[config.mk]
export PLATFORM = asap7
export DESIGN_NAME = seed_gen_param
export DESIGN_NICKNAME = d
export VERILOG_FILES = /design/src/rtl/seed_gen_pkg.sv /design/src/rtl/seed_basis_gen.sv /design/src/rtl/seed_gen_param.sv
export SDC_FILE = /design/constraint.sdc
export NUM_CORES = 1
export LEC_CHECK = 0
export BUFFER_PORTS_ARGS = -buffer_cell BUFx4_ASAP7_75t_R
export CORE_MARGIN = 0.75
export CORE_UTILIZATION = 30
export CORNER = BC
export CTS_BUF_LIST = BUFx4_ASAP7_75t_R BUFx8_ASAP7_75t_R
export DETAILED_ROUTE_END_ITERATION = 8
export GPL_ROUTABILITY_DRIVEN = 0
export HOLD_SLACK_MARGIN = 12.0
export PLACE_DENSITY = 0.45
export SYNTH_ARGS = -nofsm -noshare
export SYNTH_HDL_FRONTEND = slang
export SYNTH_SLANG_ARGS = --single-unit
export TNS_END_PERCENT = 50
[constraint.sdc]
# times in ps, capacitances in fF
create_clock -name clk -period 290 [get_ports clk]
set_input_delay 72.5 -clock clk [delete_from_list [all_inputs] [get_ports clk]]
set_output_delay 72.5 -clock clk [all_outputs]
set_load 10 [all_outputs]
[src/rtl/seed_gen_pkg.sv]
// Shared types and helpers for the seed generator: FSM states, basis modes and bit reversal.
package seed_gen_pkg;

  typedef enum logic [1:0] {SG_IDLE, SG_BUILD, SG_VALID} sg_state_t;

  localparam logic MODE_COUNTER = 1'b0;
  localparam logic MODE_LFSR    = 1'b1;

  // Reverses the low w bits of v; w may not exceed 64.
  function automatic logic [63:0] bit_rev(input logic [63:0] v, input int unsigned w);
    logic [63:0] r;
    r = '0;
    for (int unsigned i = 0; i < w; i++) begin
      r[6'(w - 1 - i)] = v[6'(i)];
    end
    return r;
  endfunction

endpackage

[src/rtl/seed_basis_gen.sv]
// Free-running basis register: wrapping counter or Galois LFSR, selected every cycle.
// With SEED_GEN_ENTROPY_EN defined, an entropy bit is XORed into bit 0 after each update.
module seed_basis_gen
  import seed_gen_pkg::*;
#(
  parameter int unsigned        BASIS_W   = 8,
  parameter logic [BASIS_W-1:0] LFSR_TAPS = BASIS_W'(8'hB8)
) (
  input  logic               clk,
  input  logic               clr_i,
  input  logic               mode_i,
`ifdef SEED_GEN_ENTROPY_EN
  input  logic               entropy_i,
`endif
  output logic [BASIS_W-1:0] basis_o
);

  logic [BASIS_W-1:0] basis_q;
  logic [BASIS_W-1:0] basis_d;
  logic [BASIS_W-1:0] step;

  // Zero-escape decision is taken on the register value, before any entropy mixing.
  always_comb begin
    step = basis_q;
    if (mode_i == MODE_COUNTER) begin
      step = (&basis_q) ? '0 : basis_q + BASIS_W'(1);
    end else if (basis_q == '0) begin
      step = BASIS_W'(1);
    end else begin
      step = (basis_q >> 1) ^ (basis_q[0] ? LFSR_TAPS : '0);
    end
    basis_d = step;
`ifdef SEED_GEN_ENTROPY_EN
    basis_d[0] = step[0] ^ entropy_i;
`endif
  end

  always_ff @(posedge clk) begin
    if (clr_i) basis_q <= '0;
    else       basis_q <= basis_d;
  end

  assign basis_o = basis_q;

endmodule

[src/rtl/seed_gen_param.sv]
// Seed generator top: snapshots the basis on req, expands it into SEED_W bits, valid/ack handshake.
// Optional entropy input enabled by defining SEED_GEN_ENTROPY_EN.
module seed_gen_param
  import seed_gen_pkg::*;
#(
  parameter int unsigned        BASIS_W   = 8,
  parameter int unsigned        SEED_W    = 32,
  parameter logic [BASIS_W-1:0] LFSR_TAPS = BASIS_W'(8'hB8)
) (
  input  logic              clk,
  input  logic              reset,
  input  logic              rst_seedgen,
  input  logic              mode,
  input  logic              req,
  input  logic              ack,
`ifdef SEED_GEN_ENTROPY_EN
  input  logic              entropy,
`endif
  output logic              busy,
  output logic              seed_valid,
  output logic [SEED_W-1:0] seed
);

  localparam int unsigned CHUNKS = SEED_W / BASIS_W;
  localparam int unsigned IDX_W  = $clog2(CHUNKS + 1);

  sg_state_t          state_q, state_d;
  logic [IDX_W-1:0]   idx_q, idx_d;
  logic [BASIS_W-1:0] snap_q, snap_d;
  logic [SEED_W-1:0]  shadow_q, shadow_d;
  logic [SEED_W-1:0]  seed_q, seed_d;
  logic               valid_q, valid_d;
  logic               busy_q, busy_d;
  logic [BASIS_W-1:0] basis;
  logic [BASIS_W-1:0] snap_rev;
  logic               clr;

  assign clr = reset | rst_seedgen;

  seed_basis_gen #(
    .BASIS_W   (BASIS_W),
    .LFSR_TAPS (LFSR_TAPS)
  ) u_basis (
    .clk       (clk),
    .clr_i     (clr),
    .mode_i    (mode),
`ifdef SEED_GEN_ENTROPY_EN
    .entropy_i (entropy),
`endif
    .basis_o   (basis)
  );

  assign snap_rev = BASIS_W'(bit_rev(64'(snap_q), BASIS_W));

  // Slices fill MSB-first, one per cycle; the extra idx==CHUNKS cycle commits the shadow.
  always_comb begin
    state_d  = state_q;
    idx_d    = idx_q;
    snap_d   = snap_q;
    shadow_d = shadow_q;
    seed_d   = seed_q;
    valid_d  = valid_q;
    busy_d   = 1'b0;
    case (state_q)
      SG_IDLE: begin
        if (req) begin
          snap_d  = basis;
          idx_d   = '0;
          state_d = SG_BUILD;
          busy_d  = 1'b1;
        end
      end
      SG_BUILD: begin
        if (idx_q == IDX_W'(CHUNKS)) begin
          seed_d  = shadow_q;
          valid_d = 1'b1;
          state_d = SG_VALID;
        end else begin
          for (int unsigned k = 0; k < CHUNKS; k++) begin
            if (idx_q == IDX_W'(k)) begin
              shadow_d[(CHUNKS-1-k)*BASIS_W +: BASIS_W] = (k % 2 == 0) ? snap_rev : snap_q;
            end
          end
          idx_d  = idx_q + IDX_W'(1);
          busy_d = (idx_q != IDX_W'(CHUNKS - 1));
        end
      end
      SG_VALID: begin
        if (ack) begin
          valid_d = 1'b0;
          state_d = SG_IDLE;
        end
      end
      default: state_d = SG_IDLE;
    endcase
  end

  always_ff @(posedge clk) begin
    if (clr) begin
      state_q  <= SG_IDLE;
      idx_q    <= '0;
      snap_q   <= '0;
      shadow_q <= '0;
      valid_q  <= 1'b0;
      busy_q   <= 1'b0;
    end else begin
      state_q  <= state_d;
      idx_q    <= idx_d;
      snap_q   <= snap_d;
      shadow_q <= shadow_d;
      valid_q  <= valid_d;
      busy_q   <= busy_d;
    end
  end

  // Soft clear keeps the last delivered seed; only the hard reset zeroes it.
  always_ff @(posedge clk) begin
    if (reset)             seed_q <= '0;
    else if (!rst_seedgen) seed_q <= seed_d;
  end

  assign busy       = busy_q;
  assign seed_valid = valid_q;
  assign seed       = seed_q;

endmodule

======== Yosys cells after proc, flatten, opt, wreduce, memory -nomap -nowiden ========
Cells that the tools add are included.
storage, ports and cells
  input port bits ......................... 6
  output and inout bits ................... 34
  register bits after elaboration ......... 87
cells by class
  $add $sub $neg .......................... 2
  mux-type cells .......................... 17
  reductions and logical operators ........ 15
  equal/unequal tests ..................... 11
  bitwise operators ....................... 4
operator list
  cell                   number
  $mux W8                4
  $reduce_and A3 Y1      8
  $add A8 B1 Y8 const B  1
  $logic_not A8 Y1       1
  $ne A2 B2 Y1 const B   4
  $reduce_and A8 Y1      1
  $xor A7 B8 Y8          1
  $eq A3 B2 Y1 const B   2
  $mux W2                3
  $mux W3                2
  $pmux W2 S3            1
  $pmux W3 S2            1
  $mux W1                4
  $pmux W1 S2            2
  $reduce_bool A2 Y1     2
  $add A3 B1 Y3 const B  1
  $eq A3 B1 Y1 const B   1
  $eq A3 B3 Y1 const B   1
  $logic_not A3 Y1       1
  $ne A3 B2 Y1 const B   1
  $eq A2 B1 Y1 const B   1
  $eq A2 B2 Y1 const B   1
  $logic_not A2 Y1       1
  $not A1 Y1             2
  other kinds (2)        2

======== Logic depth before layout (Yosys ltp) ========
Gate-level depths: netlist of run 1.
  word-level depth ........................ 4
  mapped depth ............................ 7
  mapped depth without buffers ............ 4

======== By module ========
A second synthesis of run 1 with hierarchy kept.
unflattened totals
  cell total of the unflattened synthesis .. 401
  area total of the unflattened synthesis .. 53.975 µm²
by module, submodules not included
  module          area each (µm²)  instances  cells an instance  seq. area each (µm²)
  seed_gen_param  46.554           1          340                23.036
  seed_basis_gen  7.421            1          61                 2.333

======== Worst setup path before layout of run 1 ========
OpenSTA, ideal clock, no wires.
  path kind ............................... register -> register
  start ................................... reg state_q[1]
  end ..................................... reg shadow_q[21]
  period minus slack after synthesis ...... 177.9 ps
  stages on the path, launching flop included .. 8
  data required time ...................... 274.8 ps
  library setup time ...................... 15.2 ps
  arrival time ............................ 162.7 ps
  slack ................................... 112.1 ps
  cells stage by stage .................... DFFHQNx1 > BUFx6f > INVx1 > OR5x1 > BUFx3 > BUFx6f > NAND2x1 > OA211x2
between the ends
  cells in the longest elaborated chain, start to end .. 2
RTL lines
  item                         RTL line               text
  start, declared              seed_gen_param.sv:27   sg_state_t state_q, state_d;
  start signal, assigned       seed_gen_param.sv:107  state_q <= state_d;
  $eq A2 B1 Y1                 seed_gen_param.sv:64   case (state_q)
  $reduce_and A3 Y1 (no line)  n/a
  end signal, assigned         seed_gen_param.sv:110  shadow_q <= shadow_d;
  end, declared                seed_gen_param.sv:30   logic [SEED_W-1:0] shadow_q, shadow_d;
Every way passes these cells.
A chain may end at the register's enable or synchronous reset.

======== Worst setup path after layout of run 1 ========
  start ................................... reg state_q[1]
  end ..................................... reg seed_q[22] (netlist: seed[22])
between the ends
  cells in the longest elaborated chain, start to end .. 2
RTL lines
  item                         RTL line               text
  $eq A2 B1 Y1                 seed_gen_param.sv:64
  $reduce_and A3 Y1 (no line)  n/a
  end signal, assigned         seed_gen_param.sv:118  if (reset) seed_q <= '0;
  end signal, assigned         seed_gen_param.sv:119  else if (!rst_seedgen) seed_q <= seed_d;
  end, declared                seed_gen_param.sv:31   logic [SEED_W-1:0] seed_q, seed_d;
Every way passes these cells.

==> flow_summary.yaml, run 1 <==
status:
  run_status: "complete, no violations"
power_and_ir_drop:
  p_leak_nw: 40.7
  powerDensity_nw_per_um2: 12900
  ir_drop_mv: 2.67
sta:
  timing.final.crit_share: 0.729
  tightest_slew_ps: 134
  finalMaxSlewViolations: 0
  max_freq_ghz: 4.73
  finClkSkew_ps: 2.91
  grt_setup_unrepaired: "no"
  min_period_ps: 211
  maxSlewHeadroom: 0.581
  tns_ps: 0
  hold_viol_final: 0
  finalSetupViolCount: 0
critical_path:
  cp_max_fo: 22
  cp_slowest_cell: "DFFHQNx1"
  crit_type: "reg -> reg"
  crit_path_end_kind: "flop"
  start_kind: "flop"
  critical_path_arrival_ps: 259
  required_ps: 337
  crit_chain: "AND2x2, AND5x2, BUFx6f, NAND2x1, OA211x2"
  slowest_delay_ps: 67
yosys:
  yosys_warnings: 1
  synthesis.area_um2: 54.1
  synthDistinctLibCells: 26
  syn_nets: 413
  synth_seq_area_share: 0.469
  synthCells: 407
  ys_seq_elements: 87
  syn_area_per_cell_um2: 0.133
floorplan:
  row_count: 49
  die_w_um: 14.9
  core_area_um2: 177
  num_io_pins: 40
  initial_core_util: 0.305
  die_h_um: 14.9
  die_area_um2: 223
detailed_routing:
  first_iter_violations: 182
  vias: 3365
  finalWirelength_um: 922
  first_pass_iters: 4
  drc: 0
  vias_per_cell: 6.33
  post_drt_wl_per_cell_um: 1.73
  ant_nets: 0
cts:
  worstSkewPairLatency_ps: 48
  cts.repair.resized: 0
  cts.sinks: 87
  clockBufferDepth: 2
  cts_tree: "built"
  postCtsSetupRepairBufs: 0
  root_buffer: "BUFx4"
  cts_buffers: 9
  path_clk_slew_ps: 19
  cts.hold.buffers_added: 0
  htreeDepth: 3
job:
  maxCapViolCount: 0
placement:
  dpl.hpwl_um: 624
  portBuffers: 39
global_route:
  grt.total_usage: 0.0518
  overflow: 0
  grt_pass1_wl_mm: 1.47
  grt_max_degree: 56
  grt_pass1_vias: 2948
min_path:
  min_path_type: "reg -> reg"
layout:
  syn_to_final_growth_pct: 10.8
  finalNetCount: 435
  final_util: 0.338
  final_cell_mix: "DFFHQNx1 (87), NAND2x1 (78), OA211x2 (77), INVx1 (67), BUFx4 (49)"
  drive_above_1_share: 0.359
  layout_commonest_cell: "DFFHQNx1"
  antenna_cells: 0
per-layer routing:
layer / up-vias / GRT usage / wire length [um]
M1: 1397 / - / -
M2: 1797 / 0.124 / 420
M3: 137 / 0.0895 / 412
M4: 34 / 0.0174 / 56
M5: 0 / 0.0252 / 33
M6: 0 / 0 / 0
M7: - / 0 / 0
per-stage QoR:
step | power (mW) | setup WS (ps) | area [um^2] | hold WS, ps | std cells
final | 0.774 | 78.7 | 59.9 | 41.1 | 532
after global routing | 0.793 | 75.5 | 59.9 | 42.9 | 532
after CTS | 0.780 | 82.2 | 59.9 | 41.6 | 532
after detailed placement | 0.521 | 64.0 | 58.3 | 40.8 | 516
after global placement | 0.521 | 64.7 | 58.3 | 40.7 | 516
after floorplan | 0.516 | 112 | 54.1 | 39.0 | 407
cells in the mapped netlist, drive strengths merged:
master	instances	area [um^2]
AND4	7	0.714
NAND2	78	6.82
DFFHQN	87	25.4
AND2	4	0.350
OAI21	2	0.233
INV	68	2.99
BUF	33	3.11
AOI211	2	0.350
OR4	4	0.408
OR3	8	0.700
AND5	1	0.292
NOR2	5	0.437
OA31	1	0.219
XOR2	3	0.481
AOI21	1	0.117
AND3	9	0.787
OR2	2	0.175
OA211	77	8.98
OR5	3	0.350
OA21	7	0.714
AO32	2	0.233
AO21	3	0.262
cell type report:
cell class / count / area (um^2)
well taps: 98 / 2.86
repair buffers: 44 / 4.48
flip-flops and latches: 87 / 25.4
multi-input cells: 219 / 22.6
inverters: 68 / 2.99
clock inverters: 4 / 0.233
fillers: 879 / 117
clock buffers: 12 / 1.37
path summary, 6_finish.rpt:
check / start / to / slack (ps) / cells past startpoint
setup / recovery: state_q[1] / seed[22] / 79 / 5
hold / removal: seed_valid / seed_valid / 41 / 1
setup reg to reg: state_q[1] / seed[22] / 79 / 5
hold reg to reg: seed_valid / seed_valid / 41 / 1
flip-flops by register name (all words and copies together), names as in the netlist:
register / flops
seed: 32
u_basis.basis_o: 8
state_q: 2
idx_q: 3
busy: 1
shadow_q: 32
seed_valid: 1
snap_q: 8
worst max-delay path, delay by kind of cell (launching register included):
family	cells	cell delay (ps)
AO/OA/AOI/OAI	1	26
AND/OR/NAND/NOR	3	76
buffers and inverters	1	26
flip-flops	1	67
kinds of logic after synthesis:
family | count (synthesis) | share of synthesized area
and+or+nand+nor | 121 | 0.204
buffers and inverters | 101 | 0.113
AOI/OAI and AO/OA | 95 | 0.205
DFF | 87 | 0.469
xor gates and xnor gates | 3 | 0.00889
power by group:
part	switching, mW	leakage [nW]	internal (mW)
registers	0.00613	14.3	0.455
logic	0.0236	25.2	0.0177
clock network	0.154	1.20	0.118
No activity file was read; power rests on OpenSTA's default activity.
==> run 2: changes to the inputs <==
--- a/config.mk
+++ b/config.mk
@@ -13,7 +13,7 @@
 export DETAILED_ROUTE_END_ITERATION = 8
 export GPL_ROUTABILITY_DRIVEN = 0
 export HOLD_SLACK_MARGIN = 12.0
-export PLACE_DENSITY = 0.45
+export PLACE_DENSITY = 0.47
 export SYNTH_ARGS = -nofsm -noshare
 export SYNTH_HDL_FRONTEND = slang
 export SYNTH_SLANG_ARGS = --single-unit
==> constraint.sdc (replaced) <==
# times in ps, capacitances in fF
create_clock -name clk -period 190 [get_ports clk]
set_input_delay 47.5 -clock clk [delete_from_list [all_inputs] [get_ports clk]]
set_output_delay 47.5 -clock clk [all_outputs]
set_load 10 [all_outputs]
==> run 2 against run 1 <==
Hold slack got worse by 20 ps. Design area is 2.9% higher. Final cell count rose by 3.2%. Largest power group unchanged. Maximum frequency is 22% higher. First-iteration DRC count shrank 28%. Clock power increased by 47%.
==> flow_summary.yaml, run 2 (synthesis results as in run 1) <==
sta:
  maxSlewHeadroom: 0.795
  tightest_slew_ps: 65.6
  timing.final.crit_share: 0.910
  grt_setup_unrepaired: "no"
  finClkSkew_ps: 3.31
  min_period_ps: 173
  tns_ps: 0
  hold_viol_final: 0
  setup_slack_ps: 17.1
  max_freq_ghz: 5.78
  finalSetupViolCount: 0
  finalMaxSlewViolations: 0
cts:
  cts.sinks: 87
  clockBufferDepth: 2
  postCtsSetupRepairBufs: 0
  cts.hold.buffers_added: 0
  cts.repair.resized: 0
  worstSkewPairLatency_ps: 48
  htreeDepth: 3
  cts_buffers: 9
  root_buffer: "BUFx4"
  path_clk_slew_ps: 20
  cts_tree: "built"
detailed_routing:
  vias_per_cell: 6.08
  vias: 3337
  route.m3.wl_um: 420
  routed-wl-m4_um: 43
  top_layer_used: "M5"
  first_iter_violations: 131
  m2Wirelength_um: 427
  post_drt_wl_per_cell_um: 1.68
  drc: 0
  finalWirelength_um: 922
  first_pass_iters: 4
  ant_nets: 0
status:
  run_status: "complete, no violations"
floorplan:
  row_count: 49
  die_w_um: 14.9
  num_io_pins: 40
  core_area_um2: 177
  die_h_um: 14.9
  die_area_um2: 223
  initial_core_util: 0.305
layout:
  layout_commonest_cell: "DFFHQNx1"
  drive_above_1_share: 0.384
  stdcell_area_um2: 61.6
  syn_to_final_growth_pct: 14.0
  finalNetCount: 452
  antenna_cells: 0
  final_util: 0.348
  fillers: 838
  final_cell_mix: "DFFHQNx1 (87), NAND2x1 (78), OA211x2 (77), INVx1 (67), BUFx4 (50)"
critical_path:
  critical_path_arrival_ps: 213
  critPathCapture: "shadow_q[17]"
  crit_path_end_kind: "flop"
  required_ps: 230
  start_kind: "flop"
  startpoint: "state_q[1]"
  cp_max_fo: 16
  r2r_end: "shadow_q[17]"
  reg2reg_setup_slack_ps: 17
  r2r-start: "state_q[1]"
  crit_type: "reg -> reg"
  ff2ff_path_depth: 6
power_and_ir_drop:
  ir_drop_mv: 3.26
  p_leak_nw: 43.2
  powerDensity_nw_per_um2: 19100
placement:
  portBuffers: 39
  place_area_um2: 60.1
  place_ws_ps: 7.11
  dpl.hpwl_um: 658
global_route:
  grt_pass1_vias: 2983
  grt_pass1_wl_mm: 1.49
  overflow: 0
  grt_max_degree: 33
  grt.total_usage: 0.0524
job:
  maxCapViolCount: 0
min_path:
  min_path_type: "in -> reg"
==> run 2: changes by cell type in the layout (fill, tap and decap cells not counted), sizes merged <==
cell / previous run / this run
BUF: 56 / 73
==> run 2: metal layers <==
metal / vias to the layer above / GRT usage
M1: 1431 / -
M7: - / 0
M6: 0 / 0
M4: 31 / 0.0155
M3: 110 / 0.0941
M2: 1765 / 0.124
M5: 0 / 0.0235
==> run 2: where the power goes <==
part	switching, mW	internal, mW	total (mW)
logic	0.0403	0.0318	0.0721
registers	0.00647	0.695	0.702
clock network	0.231	0.169	0.401
==> run 2: cell type report <==
cell class | instances | area [um^2] | area share
sequential | 87 | 25.4 | 0.412
multi-input combinational | 219 | 22.6 | 0.367
timing repair buffer | 61 | 6.25 | 0.101
inverter | 68 | 2.99 | 0.0485
tap | 98 | 2.86 | 0.0464
clock buffer | 12 | 1.30 | 0.0211
clock inverter | 4 | 0.248 | 0.00402
==> run 2: how the worst min path moves through the flow <==
stage                       endpoint  cells past startpoint  startpoint
after floorplan           seed_valid                      1  seed_valid
after global placement    seed_valid                      1  seed_valid
after detailed placement  seed_valid                      1  seed_valid
after CTS                 state_q[1]                      3         ack
after global routing      state_q[1]                      3         ack
final                     state_q[1]                      3         ack
==> run 2: stage by stage <==
step           std cells  hold WS (ps)  power [mW]
2_1_floorplan        407          39.0       0.787
3_3_place_gp         533          40.9       0.801
3_5_place_dp         533          40.7       0.801
4_1_cts              549          18.6        1.18
5_1_grt              549          18.2        1.21
6_report             549          21.0        1.17
==> run 2: worst max-delay path: stages (launching register included) <==
cell	delay (ps)
DFFHQNx1	41
BUFx3	22
INVx1	11
OR5x1	37
BUFx6f	21
NAND2x1	9
OA211x2	20
==> run 3: changes to the inputs <==
--- a/config.mk
+++ b/config.mk
@@ -9,11 +9,11 @@
 export CORE_MARGIN = 0.75
 export CORE_UTILIZATION = 30
 export CORNER = BC
-export CTS_BUF_LIST = BUFx4_ASAP7_75t_R BUFx8_ASAP7_75t_R
 export DETAILED_ROUTE_END_ITERATION = 8
 export GPL_ROUTABILITY_DRIVEN = 0
 export HOLD_SLACK_MARGIN = 12.0
 export PLACE_DENSITY = 0.47
+export SKIP_CTS_REPAIR_TIMING = 1
 export SYNTH_ARGS = -nofsm -noshare
 export SYNTH_HDL_FRONTEND = slang
 export SYNTH_SLANG_ARGS = --single-unit
==> run 3 against run 2 <==
Final cell count stayed put. Die area stayed put. Sequential power hardly changed. Non-clock buffer count stayed put. Hold slack worse by 0.33 ps. Flip-flop and latch count stayed put. Global-route usage hardly changed. Via count is 0.60% lower. Register-to-register slack hardly changed.
==> flow_summary.yaml, run 3 (synthesis results as in run 1) <==
sta:
  max_freq_ghz: 5.77
  tns_ps: 0
  grt_setup_unrepaired: "no"
  hold_viol_final: 0
  min_period_ps: 173
  finalMaxSlewViolations: 0
  tightest_slew_ps: 65.0
  timing.final.crit_share: 0.912
  finalSetupViolCount: 0
  finClkSkew_ps: 3.62
  maxSlewHeadroom: 0.797
placement:
  portBuffers: 39
  dpl.hpwl_um: 658
critical_path:
  cp_max_fo: 16
  crit_type: "reg -> reg"
  crit_family: "buffers and inverters"
  critical_path_arrival_ps: 214
  start_kind: "flop"
  crit_chain: "BUFx3, INVx1, OR5x1, BUFx6f, NAND2x1, OA211x2"
  cp_slowest_cell: "DFFHQNx1"
  critical_path_buf_inv_count: 3
  slowest_delay_ps: 41
  required_ps: 230
  crit_path_end_kind: "flop"
  reg2reg_setup_slack_ps: 17
floorplan:
  initial_core_util: 0.305
  die_h_um: 14.9
  num_io_pins: 40
  row_count: 49
  die_w_um: 14.9
  core_area_um2: 177
  die_area_um2: 223
detailed_routing:
  vias_per_cell: 6.04
  finalWirelength_um: 920
  drc: 0
  first_pass_iters: 4
  ant_nets: 0
  vias: 3317
  post_drt_wl_per_cell_um: 1.68
  first_iter_violations: 115
cts:
  clockBufferDepth: 2
  cts_buffers: 9
  cts_tree: "built"
  htreeDepth: 3
  cts.sinks: 87
  worstSkewPairLatency_ps: 48
  path_clk_slew_ps: 20
  root_buffer: "BUFx4"
status:
  run_status: "complete, no violations"
job:
  maxCapViolCount: 0
layout:
  syn_to_final_growth_pct: 14.7
  final_cell_mix: "DFFHQNx1 (87), NAND2x1 (78), OA211x2 (77), INVx1 (67), BUFx4 (48)"
  antenna_cells: 0
  finalNetCount: 452
  fillers: 844
  drive_above_1_share: 0.384
  layout_commonest_cell: "DFFHQNx1"
global_route:
  overflow: 0
  grt_pass1_wl_mm: 1.48
  grt_pass1_vias: 2984
  grt.total_usage: 0.0524
  grt_max_degree: 33
power_and_ir_drop:
  total_power_mw: 1.25
  p_leak_nw: 43.7
  powerDensity_nw_per_um2: 20200
  ir_drop_mv: 4.43
min_path:
  min_path_type: "in -> reg"
run 3: area by class of cell:
class / instances / area (um^2) / share of cell area
flip-flops and latches: 87 / 25.4 / 0.409
clock inverters: 1 / 0.0729 / 0.00117
multi-input cells: 219 / 22.6 / 0.365
repair buffers: 61 / 6.25 / 0.101
well taps: 98 / 2.86 / 0.0461
clock buffers: 15 / 1.88 / 0.0303
inverters: 68 / 2.99 / 0.0482
run 3: worst reg2reg max path: cells and delay by family (launching register included):
kind	cells	stage delay (ps)
compound gates	1	20
buf+inv	3	55
flops	1	41
simple gates	2	49
run 3: per-layer routing:
layer	vias to the layer above	wire [um]	global-route usage
M5	0	31	0.0235
M2	1748	426	0.124
M6	0	0	0
M3	107	418	0.0944
M7	-	0	0
M1	1431	-	-
M4	31	43	0.0155
run 3: final timing paths:
check,startpoint,endpoint,cells after the start
setup / recovery,state_q[1],shadow_q[17],6
hold / removal,ack,state_q[1],3
setup reg to reg,state_q[1],shadow_q[17],6
hold reg to reg,seed_valid,seed_valid,1
run 3: stage by stage:
step	area (um^2)	hold WS (ps)	instances	setup slack, ps	utilization
global placement	60.1	40.9	533	8.31	0.339
global route	62.1	18.0	549	11.5	0.350
finish	62.1	20.7	549	16.8	0.350
CTS	62.1	18.5	549	15.3	0.350
detailed placement	60.1	40.7	533	7.11	0.339
floorplan	54.1	39.0	407	12.1	-
run 3: where the power goes:
part	total [mW]	switching [mW]	internal (mW)
Combinational	0.0719	0.0401	0.0318
Clock	0.480	0.232	0.248
Sequential	0.702	0.00647	0.695
Total	1.25	0.279	0.975
